[src/rtl/br_predict.sv]
// rtl/br_predict.sv - branch resolve unit with 2-bit bimodal direction predictor
// Resolves execute-stage branches, trains the counter table, and issues a one-cycle flush on mispredict.
module br_predict #(
   parameter int IDX_W = 4
) (
   input  logic        clk_i,
   input  logic        rst_i,
   input  logic [31:0] pc_f_i,
   output logic        pred_taken_o,
   input  logic        ex_valid_i,
   input  logic        ex_is_br_i,
   input  logic [2:0]  ex_funct3_i,
   input  logic [31:0] ex_pc_i,
   input  logic [31:0] ex_target_i,
   input  logic        ex_pred_taken_i,
   input  logic        br_less_i,
   input  logic        br_equal_i,
   output logic        br_unsign_o,
   output logic        taken_o,
   output logic        mispredict_o,
   output logic        flush_o,
   output logic [31:0] redirect_pc_o,
   output logic        illegal_o,
   output logic [31:0] br_cnt_o,
   output logic [31:0] mispred_cnt_o
);

   localparam int N_ENT = 1 << IDX_W;

   logic             legal;
   logic             resolve;
   logic             taken;
   logic             mispredict;
   logic [IDX_W-1:0] f_idx;
   logic [IDX_W-1:0] ex_idx;
   logic             unused_pc;

   logic [1:0]  bht_q [N_ENT];
   logic [1:0]  bht_d [N_ENT];
   logic        flush_q, flush_d;
   logic [31:0] redirect_q, redirect_d;
   logic [31:0] br_cnt_q, br_cnt_d;
   logic [31:0] mispred_cnt_q, mispred_cnt_d;

   assign f_idx     = pc_f_i[IDX_W+1:2];
   assign ex_idx    = ex_pc_i[IDX_W+1:2];
   assign unused_pc = ^{pc_f_i[31:IDX_W+2], pc_f_i[1:0]};

   // funct3 010/011 have no branch encoding
   always_comb begin
      legal      = (ex_funct3_i[2:1] != 2'b01);
      resolve    = ex_valid_i & ex_is_br_i & legal;
      taken      = 1'b0;
      if (resolve) begin
         case (ex_funct3_i)
            3'b000:         taken = br_equal_i;
            3'b001:         taken = !br_equal_i;
            3'b100, 3'b110: taken = br_less_i;
            3'b101, 3'b111: taken = !br_less_i;
            default:        taken = 1'b0;
         endcase
      end
      mispredict = resolve & (taken != ex_pred_taken_i);
   end

   // Table read uses registered state only, so a same-cycle update is not visible
   assign pred_taken_o  = bht_q[f_idx][1];
   assign br_unsign_o   = ex_funct3_i[1];
   assign taken_o       = taken;
   assign mispredict_o  = mispredict;
   assign illegal_o     = ex_valid_i & ex_is_br_i & !legal;
   assign flush_o       = flush_q;
   assign redirect_pc_o = redirect_q;
   assign br_cnt_o      = br_cnt_q;
   assign mispred_cnt_o = mispred_cnt_q;

   always_comb begin
      bht_d         = bht_q;
      flush_d       = mispredict;
      redirect_d    = redirect_q;
      br_cnt_d      = br_cnt_q;
      mispred_cnt_d = mispred_cnt_q;
      if (mispredict) begin
         redirect_d = taken ? ex_target_i : (ex_pc_i + 32'd4);
      end
      if (resolve) begin
         if (taken) begin
            if (bht_q[ex_idx] != 2'b11) bht_d[ex_idx] = bht_q[ex_idx] + 2'b01;
         end else begin
            if (bht_q[ex_idx] != 2'b00) bht_d[ex_idx] = bht_q[ex_idx] - 2'b01;
         end
         if (br_cnt_q != 32'hFFFF_FFFF) br_cnt_d = br_cnt_q + 32'd1;
      end
      if (mispredict && (mispred_cnt_q != 32'hFFFF_FFFF)) begin
         mispred_cnt_d = mispred_cnt_q + 32'd1;
      end
   end

   always_ff @(posedge clk_i) begin
      if (rst_i) begin
         for (int i = 0; i < N_ENT; i++) bht_q[i] <= 2'b01;
         flush_q       <= 1'b0;
         redirect_q    <= 32'd0;
         br_cnt_q      <= 32'd0;
         mispred_cnt_q <= 32'd0;
      end else begin
         bht_q         <= bht_d;
         flush_q       <= flush_d;
         redirect_q    <= redirect_d;
         br_cnt_q      <= br_cnt_d;
         mispred_cnt_q <= mispred_cnt_d;
      end
   end

endmodule

[config.mk]
export PLATFORM = asap7
export DESIGN_NAME = br_predict
export DESIGN_NICKNAME = d
export VERILOG_FILES = /design/src/rtl/br_predict.sv
export SDC_FILE = /design/constraint.sdc
export NUM_CORES = 1
export LEC_CHECK = 0
export BUFFER_PORTS_ARGS = -buffer_cell BUFx4_ASAP7_75t_R
export CORE_ASPECT_RATIO = 0.75
export CORE_MARGIN = 1
export CORE_UTILIZATION = 50
export CORNER = TC
export CTS_CLUSTER_SIZE = 30
export DETAILED_ROUTE_END_ITERATION = 16
export PLACE_DENSITY_LB_ADDON = 0.1
export SETUP_SLACK_MARGIN = 10.0
export SYNTH_ARGS = -nofsm -noshare
export SYNTH_HDL_FRONTEND = slang
export SYNTH_SLANG_ARGS = --single-unit
[constraint.sdc]
# times in ps, capacitances in fF
create_clock -name clk_i -period 400 [get_ports clk_i]
set_clock_uncertainty 15 [all_clocks]
set_input_delay 20 -clock clk_i [delete_from_list [all_inputs] [get_ports clk_i]]
set_output_delay 20 -clock clk_i [all_outputs]
set_load 1 [all_outputs]
==> After elaboration in Yosys (flattened, before gate mapping) <==
Index checks and enable logic that the tools add are counted.
W data, S select, Z words.
{ "totals": {"elab_cells": 73, "register_bits": 129, "in_bits": 106, "out_inout_bits": 102} }
{ "op_classes": {"n_lt_le_gt_ge": 3, "n_reduce_logical": 12, "mux": 16, "n_eq_ne": 11, "n_addsub": 5, "bitwise": 6} }
{ "ops": {"columns": ["cell", "count"], "rows": [
  ["$mux W32", 4],
  ["$add A32 B1 Y32 const B", 2],
  ["$bwmux W32", 2],
  ["$ne A32 B32 Y1 const B", 2],
  ["$add A32 B3 Y32 const B", 1],
  ["$bmux W2 S4", 2],
  ["$eq A3 B3 Y1 const B", 4],
  ["$ge A5 B5 Y1 const B", 2],
  ["$mux W2", 5],
  ["$not A4 Y5", 2],
  ["$demux W2 S4", 1],
  ["$lt A5 B1 Y1 const B", 1],
  ["$and A1 B1 Y1", 4],
  ["$ne A2 B1 Y1 const B", 2],
  ["$pmux W1 S4", 1],
  ["$reduce_bool A2 Y1", 2],
  ["$reduce_or A2 Y1", 2],
  ["$eq A3 B1 Y1 const B", 1],
  ["$logic_not A1 Y1", 3],
  ["$logic_not A3 Y1", 1],
  ["$reduce_and A3 Y1", 1],
  ["$add A2 B1 Y2 const B", 1],
  ["$logic_and A1 B1 Y1", 2],
  ["$ne A2 B2 Y1 const B", 1],
  ["4 further kinds", 4]
]} }

==> Logic depth before layout (Yosys ltp) <==
Gate-level depths: netlist of run 1.
{ "depth": {"word_depth": 8, "ltp_mapped": 12, "ltp_nobuf": 9} }

==> Worst setup path before layout of run 1 <==
OpenSTA, ideal clock, no wires.
{ "synth_timing": {"path_kind": "register to register", "startpoint": "register mispred_cnt_q[19] (netlist: mispred_cnt_o[19])", "endpoint": "register mispred_cnt_q[30] (netlist: mispred_cnt_o[30])", "t_arrival_ps": 353.4, "synth_period_minus_slack_ps": 388.6, "stages_incl_launch_ff": 9, "path_buffers": 0, "path_slack_ps": 11.4, "cell_sequence": "DFFHQNx1 -> OR5x1 -> OR5x1 -> OR5x1 -> NOR3x1 -> OR4x2 -> OR3x2 -> OR3x1 -> AND3x2"} }
{ "synth_between": {"elab_chain_len": 2, "elab_cells_between_ends": 3, "classes_between": "add/sub: 1; eq/ne: 1; reduce/logical: 1"} }
{ "synth_rtl": {"columns": ["item", "line_no", "text"], "rows": [
  ["start: declaration", "43", "logic [31:0] mispred_cnt_q, mispred_cnt_d;"],
  ["start signal: assignment", "111", "mispred_cnt_q <= mispred_cnt_d;"],
  ["parallel branches: the longest is 2 deep, another holds $add A32 B1 Y32", null, null]
]} }
Parallel ways; which one is timed is not known.
A chain may end at the register's enable or synchronous reset.

==> Final worst setup path of run 1 <==
{ "layout_timing": {"startpoint": "register mispred_cnt_q[5] (netlist: mispred_cnt_o[5])", "endpoint": "register mispred_cnt_q[26] (netlist: mispred_cnt_o[26])"} }
Same word-level chain as after synthesis.

==> results by group, run 1 <==
Yosys
  • Synthesized area: 109 sq um
  • Async S/R FF share, synth: 0
  • Syn_nets: 994
  • Main combinational cell family by area after synthesis: simple AND/OR/NAND/NOR gates
  • Syn_area_per_cell: 0.123 sq um
  • Adder-cell share of the synthesized area: 0
  • Distinct cells, synth: 40
  • Sequential area share after synthesis: 0.345
  • Register bit total from synthesis: 129
  • Post-synthesis compound-gate area fraction: 0.213
  • Post-synthesis simple-gate area fraction: 0.290
  • Synth top area share: 0.345
  • Most numerous cell in the Yosys netlist: DFFHQNx1
  • Synth area leaders: DFFHQNx1, NAND2x1, OA211x2, XNOR2x2, OR3x1
  • Largest area contributor in the netlist: DFFHQNx1
  • Synthesis warning total: 1
  • Post-synthesis cell count: 888
  • Most used DFF post-synth: DFFHQNx1
  • Commonest cells post-synth: DFFHQNx1, INVx1, NAND2x1, OR3x1, AND3x1
  • Xor/xnor share of the synthesized area: 0.0652

Power
  • Peak supply drop: 3.68 mV
  • PD cells: 7160 nW/um^2
  • Leak: 151 nW
  • Sw Share: 0.269
  • Int Power: 743 uW
  • Clk pwr share: 0.463
  • Switching power total: 273 uW
  • Pwr Total: 1.02 mW
  • Comb power frac: 0.144
  • Reg power frac: 0.393

Clocking
  • Worst-Skew Late Latency: 86 ps
  • Clock sink count: 129
  • TritonCTS clock tree: done
  • Clock tree buffer depth: 2
  • Root Buffer Master: BUFx4
  • Htree depth: 4
  • CTS resizes: 0
  • CTS buffer count: 17
  • Clk slew on worst S/H paths: 17 ps

STA
  • Post-route setup slack: 18.5 ps
  • Transition time of the tightest slew-check pin: 214 ps
  • Setup_tns: 0 ps
  • Worst rel slew slack: 0.330
  • Tcrit/Tclk final: 0.954
  • Final setup fails: 0
  • Fin. Hold Viols: 0
  • Worst hold margin: 2.79 ps
  • Final Max Tran Viols: 0
  • Fmax: 2620 MHz
  • RSZ-0062 raised after global routing: no
  • Period minus WS final: 382 ps

Global route
  • Congestion Overflow GR: 0
  • GRT Util Overall: 0.109
  • Grt peak-use layer: M2
  • Vias in the first global route: 8030
  • M3 Use GR: 0.197
  • GR Layer Usage M4: 0.0348
  • Largest net degree at the start of global routing: 53
  • M2 Use GR: 0.279
  • First-pass GRT wire length: 3.95 mm

Route
  • Pre-Repair DR Iteration Count: 4
  • # DRC: 0
  • Routed wire length: 2.55 mm
  • Vias per cell: 7.12
  • Antenna viol nets, final: 0
  • Vias: 8946
  • DRT iter0 DRCs: 174
  • Detailed-route wire length per cell: 2.03 um

Critical path
  • Worst-path cell chain: OR3x1 -> OR4x1 -> OR3x1 -> OR4x2 -> BUFx3 -> OR4x1 -> NAND2x1 -> AND3x1
  • Critical path buffer and inverter count: 1
  • Maximum fanout along the worst path: 7
  • Worst setup EP type: flop
  • Worst setup SP type: flop
  • CP required: 454 ps
  • Top delay family on crit path: simple AND/OR/NAND/NOR gates
  • Worst path max stage delay: 61 ps
  • WS Path Type: flop to flop
  • Slowest library cell on the worst path: DFFHQNx1
  • Crit path DAT: 436 ps

Worst hold path
  • Tightest Hold Check Type: input pin to flop

Floorplanning
  • Starting Density: 0.505
  • Die width: 19.0 um
  • Core Region: 216 sq um
  • # IOs: 208
  • # rows: 47
  • Die Ht: 14.8 um
  • Die area: 282 sq um

Placement
  • RD Place Congestion: 0.582
  • DP HPWL: 1.84 mm
  • Buffers on Ports: 179
  • Post-Place Cells: 1149
  • Setup WS pre-CTS: 8.97 ps

Finish
  • Final std cells w/o fill: 1257
  • Share of cells above drive strength 1: 0.473
  • P&R area growth vs syn: 30.3%
  • Final antenna diode count: 0
  • Nets@finish: 1256

Status
  • Status: completed

Flow run
  • Number of max-cap violations: 0
[area by class of cell]
| type | instances | area, sq um |
|---|---|---|
| Multi-Input combinational cell | 588 | 61.9 |
| Sequential cell | 129 | 37.6 |
| Clock inverter | 12 | 2.30 |
| Clock buffer | 20 | 4.68 |
| Tap cell | 94 | 2.74 |
| Timing Repair Buffer | 292 | 27.3 |
| Fill cell | 1162 | 73.9 |
| Inverter | 122 | 5.37 |
[worst register-to-register path, delay by kind of cell, from the launching register on]
kind	cells	stage delay, ps
buffers and inverters	1	29
AND/OR/NAND/NOR	7	262
flip-flops	1	61
[cell usage in the layout, fill, tap and decap left out, drive strengths merged, types with 28 or more instances in the layout]
cell,netlist,final
OR3,71,71
DFFHQN,129,129
OAI21,37,37
NAND2,70,70
AND2,28,28
INV,122,130
AND3,60,60
BUF,49,312
OR2,53,53
XNOR2,36,36
OA211,50,50
AO21,46,46
[metrics by stage]
step                cell area [sq um]  utilization
floorplan                         109            -
global placement                  129        0.599
detailed placement                129        0.599
CTS                               142        0.656
global route                      142        0.657
finish                            142        0.657
[path summary, 6_finish.rpt]
check	cells past startpoint	slack, ps	startpoint	to
setup / recovery	8	18	mispred_cnt_o[5]	mispred_cnt_o[26]
hold / removal	5	3	ex_pc_i[9]	redirect_pc_o[9]
setup reg to reg	8	18	mispred_cnt_o[5]	mispred_cnt_o[26]
hold reg to reg	1	44	mispred_cnt_o[31]	mispred_cnt_o[31]
[state kept, by name (all words and copies together) (netlist names)]
register	flops
bht_q	32
redirect_pc_o	32
mispred_cnt_o	32
flush_o	1
br_cnt_o	32
[power by group through the flow]
stage / clock network [mW] / registers (mW) / logic [mW]
after floorplan: 0 / 0.412 / 0.0868
after global placement: 0 / 0.412 / 0.133
after detailed placement: 0 / 0.412 / 0.134
after CTS: 0.474 / 0.399 / 0.146
after global routing: 0.486 / 0.399 / 0.153
final: 0.471 / 0.399 / 0.146
[routing by layer]
metal,wire length (um),part of all wire,vias up
M7,0,0,-
M4,280,0.11,94
M1,-,-,3547
M5,76,0.030,0
M2,1100,0.43,4731
M6,0,0,0
M3,1090,0.43,574
[logic make-up (layout without fill, tap and decap cells)]
logic type,Yosys count,after routing
and+or+nand+nor,341,341
buffers and inverters,171,446
xor gates and xnor gates,44,44
DFF,129,129
AOI/OAI and AO/OA,203,203
[timing repair]
action                                  in CTS  in global routing
hold buffers                                72                  2
setup buffers                                0                  2
endpoints found under the hold margin       32                  2
endpoints found under the setup margin       0                 12
Power figures use the tool's default switching activity.
==> inputs of run 2 (changes only) <==
- BUFFER_PORTS_ARGS: -buffer_cell BUFx4_ASAP7_75t_R -> not set
- CORE_UTILIZATION: 50 -> 58
- DONT_BUFFER_PORTS: not set -> 1
==> results by group, run 2 (synthesized netlist as in run 1, its figures left out) <==
Route
  • DRT iter0 DRCs: 208 (+20%)
  • Pre-Repair DR Iteration Count: 3 (-1)
  • Vias per cell: 7.60 (+6.8%)
  • # DRC: 0 (unchanged)
  • Vias: 8882 (-0.72%)
  • Antenna viol nets, final: 0 (unchanged)
  • Detailed-route wire length per cell: 2.27 um (+12%)
  • Routed wire length: 2.65 mm (+3.9%)

Flow run
  • Number of max-cap violations: 0 (unchanged)

STA
  • Fmax: 2590 MHz (-1.1%)
  • Tcrit/Tclk final: 0.965 (+0.0110)
  • Final Max Tran Viols: 0 (unchanged)
  • Setup_tns: 0 ps (unchanged)
  • Worst hold margin: 1.12 ps (-1.68 ps)
  • Final setup fails: 0 (unchanged)
  • Transition time of the tightest slew-check pin: 189 ps (-25.7 ps)
  • RSZ-0062 raised after global routing: yes
  • Post-route setup slack: 14.0 ps (-4.42 ps)
  • Fin. Hold Viols: 0 (unchanged)
  • Worst rel slew slack: 0.410 (+0.0804)
  • Period minus WS final: 386 ps (+4.42 ps)

Finish
  • P&R area growth vs syn: 20.0%
  • Share of cells above drive strength 1: 0.435 (-0.0380)
  • Layout Utilization: 0.714 (+0.0566)
  • Final antenna diode count: 0 (unchanged)
  • Final instance area: 131 sq um (-7.9%)
  • Nets@finish: 1177 (-6.3%)
  • Final std cells w/o fill: 1169 (-7.0%)
  • Commonest cells after routing, fill and taps aside: BUFx2, DFFHQNx1, INVx1
  • Most common cell after layout, fill and taps aside: BUFx2

Global route
  • Vias in the first global route: 8154 (+1.5%)
  • First-pass GRT wire length: 4.04 mm (+2.4%)
  • GRT Util Overall: 0.126 (+0.0165)
  • Largest net degree at the start of global routing: 37 (-30%)
  • Congestion Overflow GR: 0 (unchanged)

Power
  • Leak: 133 nW (-12%)
  • Int Power: 783 uW (+5.4%)
  • Sw Share: 0.232 (-0.0367)
  • PD cells: 7800 nW/um^2 (+8.9%)
  • Switching power total: 236 uW (-13%)
  • Reg power frac: 0.393 (about the same)
  • Comb power frac: 0.119 (-0.025)
  • Pwr Total: 1.02 mW (+0.32%)
  • Peak supply drop: 5.26 mV (+43%)
  • Clk pwr share: 0.489 (+0.026)

Critical path
  • Maximum fanout along the worst path: 8 (+1)
  • Crit path DAT: 440 ps (+4 ps)
  • CP required: 454 ps (about the same)
  • Worst setup EP type: flop
  • Worst setup SP type: flop
  • WS Path Type: flop to flop

Floorplanning
  • Die Ht: 13.9 um (-6.2%)
  • Die width: 17.8 um (-6.4%)
  • # rows: 43 (-8.5%)
  • # IOs: 208 (unchanged)
  • Core Region: 183 sq um (-15%)
  • Die area: 247 sq um (-12%)
  • Starting Density: 0.595 (+0.0904)

Placement
  • DP HPWL: 1.75 mm (-5.2%)
  • Setup WS pre-CTS: -4.43 ps (-13.4 ps)
  • RD Place Congestion: 0.569 (-2.3%)
  • Post-DP Area: 111 sq um (-14%)
  • Buffers on Ports: 0 (-100%)
  • Post-Place Cells: 959 (-17%)

Clocking
  • Clk slew on worst S/H paths: 15 ps (-2 ps)
  • CTS buffer count: 17 (unchanged)
  • Htree depth: 4 (unchanged)
  • Clock tree buffer depth: 2 (unchanged)
  • TritonCTS clock tree: done
  • Root Buffer Master: BUFx4
  • Clock sink count: 129 (unchanged)
  • Worst-Skew Late Latency: 85 ps (about the same)

Status
  • Status: completed

Worst hold path
  • Tightest Hold Check Type: input pin to flop
## run 2: layer usage
metal	vias up	track usage	wire length, um
M1	3391	-	-
M4	114	0.0567	379
M3	686	0.249	1240
M6	0	0	0
M7	-	0	0
M5	0	0.0293	97
M2	4691	0.279	936
## run 2: final cells by class
type | instances | area [sq um]
Tap cell | 86 | 2.51
Clock inverter | 5 | 0.685
Sequential cell | 129 | 37.6
Timing Repair Buffer | 212 | 16.4
Multi-Input combinational cell | 589 | 62.1
Fill cell | 901 | 52.3
Clock buffer | 26 | 6.05
Inverter | 122 | 5.37
## run 2: power by group through the flow
stage | clock network [mW] | registers (mW) | logic, mW
2_1_floorplan | 0 | 0.412 | 0.0868
5_1_grt | 0.512 | 0.400 | 0.126
3_3_place_gp | 0 | 0.412 | 0.0864
4_1_cts | 0.499 | 0.400 | 0.116
6_report | 0.498 | 0.400 | 0.121
3_5_place_dp | 0 | 0.412 | 0.0872
## run 2: worst paths after layout
kind / startpoint / to / slack [ps] / cells past startpoint
setup / recovery: mispred_cnt_o[0] / mispred_cnt_o[26] / 14 / 8
hold / removal: rst_i / br_cnt_o[26] / 1 / 2
hold reg to reg: mispred_cnt_o[31] / mispred_cnt_o[31] / 47 / 1
setup reg to reg: mispred_cnt_o[0] / mispred_cnt_o[26] / 14 / 8
## run 2: critical path, stage by stage (launching register included)
cell and delay (ps):
DFFHQNx1 54, OR3x2 45, OR4x1 44, OR3x1 39, OR4x2 61, BUFx3 30
OR4x1 44, NAND2x1 13, AND3x1 26
## run 2: what timing repair did
action	CTS	global route
pin swaps	3	9
resized for setup	1	1
hold endpoints to repair	78	3
setup buffers	3	6
hold buffers	166	3
cloned	0	1
setup endpoints to repair	9	21
==> inputs of run 3 (changes only) <==
- CORE_ASPECT_RATIO: 0.75 -> not set
==> results by group, run 3 (synthesized netlist as in run 1, its figures left out) <==
Clocking
  • Htree depth: 4 (unchanged)
  • Clock tree buffer depth: 2 (unchanged)
  • Root Buffer Master: BUFx4
  • CTS buffer count: 17 (unchanged)
  • Clock sink count: 129 (unchanged)
  • Clk slew on worst S/H paths: 16 ps (about the same)
  • TritonCTS clock tree: done
  • Worst-Skew Late Latency: 84 ps (about the same)

Worst hold path
  • Tightest Hold Check Type: input pin to flop
  • Hold path start: ex_pc_i[18]

Critical path
  • CP required: 461 ps (+7 ps)
  • Slowest library cell on the worst path: OR5x1
  • Worst setup EP type: flop
  • Top delay family on crit path: simple AND/OR/NAND/NOR gates
  • Maximum fanout along the worst path: 6 (-2)
  • RR Startpoint: mispred_cnt_o[19]
  • Critical path buffer and inverter count: 2 (+1)
  • Setup slack, reg-to-reg: 9 ps (-5 ps)
  • Worst Setup SP: mispred_cnt_o[19]
  • Worst setup SP type: flop
  • WS Path Type: flop to flop
  • Worst-path cell chain: OR5x1 -> OR5x1 -> OR5x1 -> NOR3x1 -> BUFx3 -> OR3x1 -> BUFx3 -> OR3x2 -> NAND2x1 -> OA211x2
  • Crit path DAT: 452 ps (+12 ps)
  • Most used cell along the critical path: OR5x1
  • Worst path max stage delay: 59 ps (-2 ps)

Route
  • Antenna viol nets, final: 0 (unchanged)
  • Routed wire length: 2.50 mm (-5.5%)
  • # DRC: 0 (unchanged)
  • Pre-Repair DR Iteration Count: 4 (+1)
  • Vias: 8684 (-2.2%)
  • DRT iter0 DRCs: 256 (+23%)
  • Detailed-route wire length per cell: 2.18 um (-3.9%)
  • Vias per cell: 7.56 (-0.53%)

Finish
  • Final instance area: 127 sq um (-2.9%)
  • Layout Utilization: 0.688 (-0.0262)
  • Commonest cells after routing, fill and taps aside: BUFx2, DFFHQNx1, INVx1
  • Most common cell after layout, fill and taps aside: BUFx2
  • P&R area growth vs syn: 16.4%
  • Layout fillers: 910 (+1.0%)
  • Final antenna diode count: 0 (unchanged)
  • Share of cells above drive strength 1: 0.417 (-0.0183)
  • Nets@finish: 1142 (-3.0%)

STA
  • Post-route setup slack: 8.65 ps (-5.40 ps)
  • Worst rel slew slack: 0.596 (+0.186)
  • Tcrit/Tclk final: 0.978 (+0.0135)
  • Fmax: 2560 MHz (-1.4%)
  • Transition time of the tightest slew-check pin: 129 ps (-59.5 ps)
  • Period minus WS final: 391 ps (+5.40 ps)
  • RSZ-0062 raised after global routing: yes
  • Final Max Tran Viols: 0 (unchanged)
  • Final setup fails: 0 (unchanged)
  • Fin. Hold Viols: 0 (unchanged)
  • Setup_tns: 0 ps (unchanged)

Global route
  • GR Layer Usage M4: 0.0468 (-0.00987)
  • M2 Use GR: 0.261 (-0.0184)
  • First-pass GRT wire length: 3.95 mm (-2.3%)
  • M3 Use GR: 0.249 (-0.000347)
  • Grt peak-use layer: M2
  • Vias in the first global route: 8181 (+0.33%)
  • Largest net degree at the start of global routing: 65 (+76%)
  • Congestion Overflow GR: 0 (unchanged)
  • GRT Util Overall: 0.123 (-0.00312)

Floorplanning
  • Die width: 15.7 um (-12%)
  • Core Region: 184 sq um (+0.75%)
  • Starting Density: 0.591 (-0.00442)
  • Die Ht: 15.7 um (+13%)
  • Die area: 247 sq um (-0.23%)
  • # rows: 50 (+16%)
  • # IOs: 208 (unchanged)

Power
  • Peak supply drop: 2.65 mV (-50%)
  • PD cells: 7230 nW/um^2 (-7.3%)
  • Leak: 126 nW (-5.5%)

Placement
  • Post-DP Area: 111 sq um (+0.42%)
  • RD Place Congestion: 0.561 (-1.3%)
  • Setup WS pre-CTS: 1.16 ps (+5.59 ps)
  • DP HPWL: 1.68 mm (-3.9%)
  • Buffers on Ports: 0 (unchanged)

Status
  • Status: completed

Flow run
  • Number of max-cap violations: 0 (unchanged)
==> run 3: path summary, 6_finish.rpt <==
check / end / cells past startpoint
worst max-delay path: mispred_cnt_o[2] / 10
worst min register to register: mispred_cnt_o[31] / 1
worst max register to register: mispred_cnt_o[2] / 10
worst min-delay path: redirect_pc_o[18] / 5
==> run 3: worst min-delay path, stage by stage <==
cell and delay, ps:
XNOR2x2 20, NAND2x1 7, AO21x1 18, BUFx2 17
OA211x2 32
==> run 3: report_power, final <==
part           internal [mW]  leakage, nW  total (mW)  switching [mW]
sequential             0.396         28.2       0.401         0.00474
combinational         0.0542         90.5       0.114          0.0602
clock                  0.233         7.42       0.402           0.169
total                  0.683          126       0.917           0.234
==> run 3: routing by layer <==
metal,share of wire,up-vias,wire length [um]
M5,0.050,0,126
M6,0,0,0
M4,0.11,125,287
M7,0,-,0
M3,0.48,611,1210
M1,-,3319,-
M2,0.35,4629,877
==> run 3: layout make-up <==
class / count / area, sq um / share of cell area
inverter: 122 / 5.37 / 0.0423
timing repair buffer: 178 / 13.9 / 0.109
clock inverter: 10 / 0.875 / 0.00689
tap: 100 / 2.92 / 0.0230
sequential: 129 / 37.6 / 0.296
multi-input combinational: 588 / 61.9 / 0.488
clock buffer: 22 / 4.32 / 0.0340
==> run 3: per-stage QoR <==
stage / instances / total power, mW / hold WS, ps
5_1_grt: 1149 / 0.935 / 0.648
3_5_place_dp: 975 / 0.499 / 7.18
3_3_place_gp: 975 / 0.498 / 6.59
2_1_floorplan: 888 / 0.499 / 35.1
6_report: 1149 / 0.917 / 4.27
4_1_cts: 1146 / 0.917 / 0.138
==> run 3: repair_timing <==
item,in CTS,in global routing
hold buffers,136,0
setup buffers,3,3
pin swaps,4,7
endpoints found under the hold margin,87,0
setup endpoints to repair,13,13
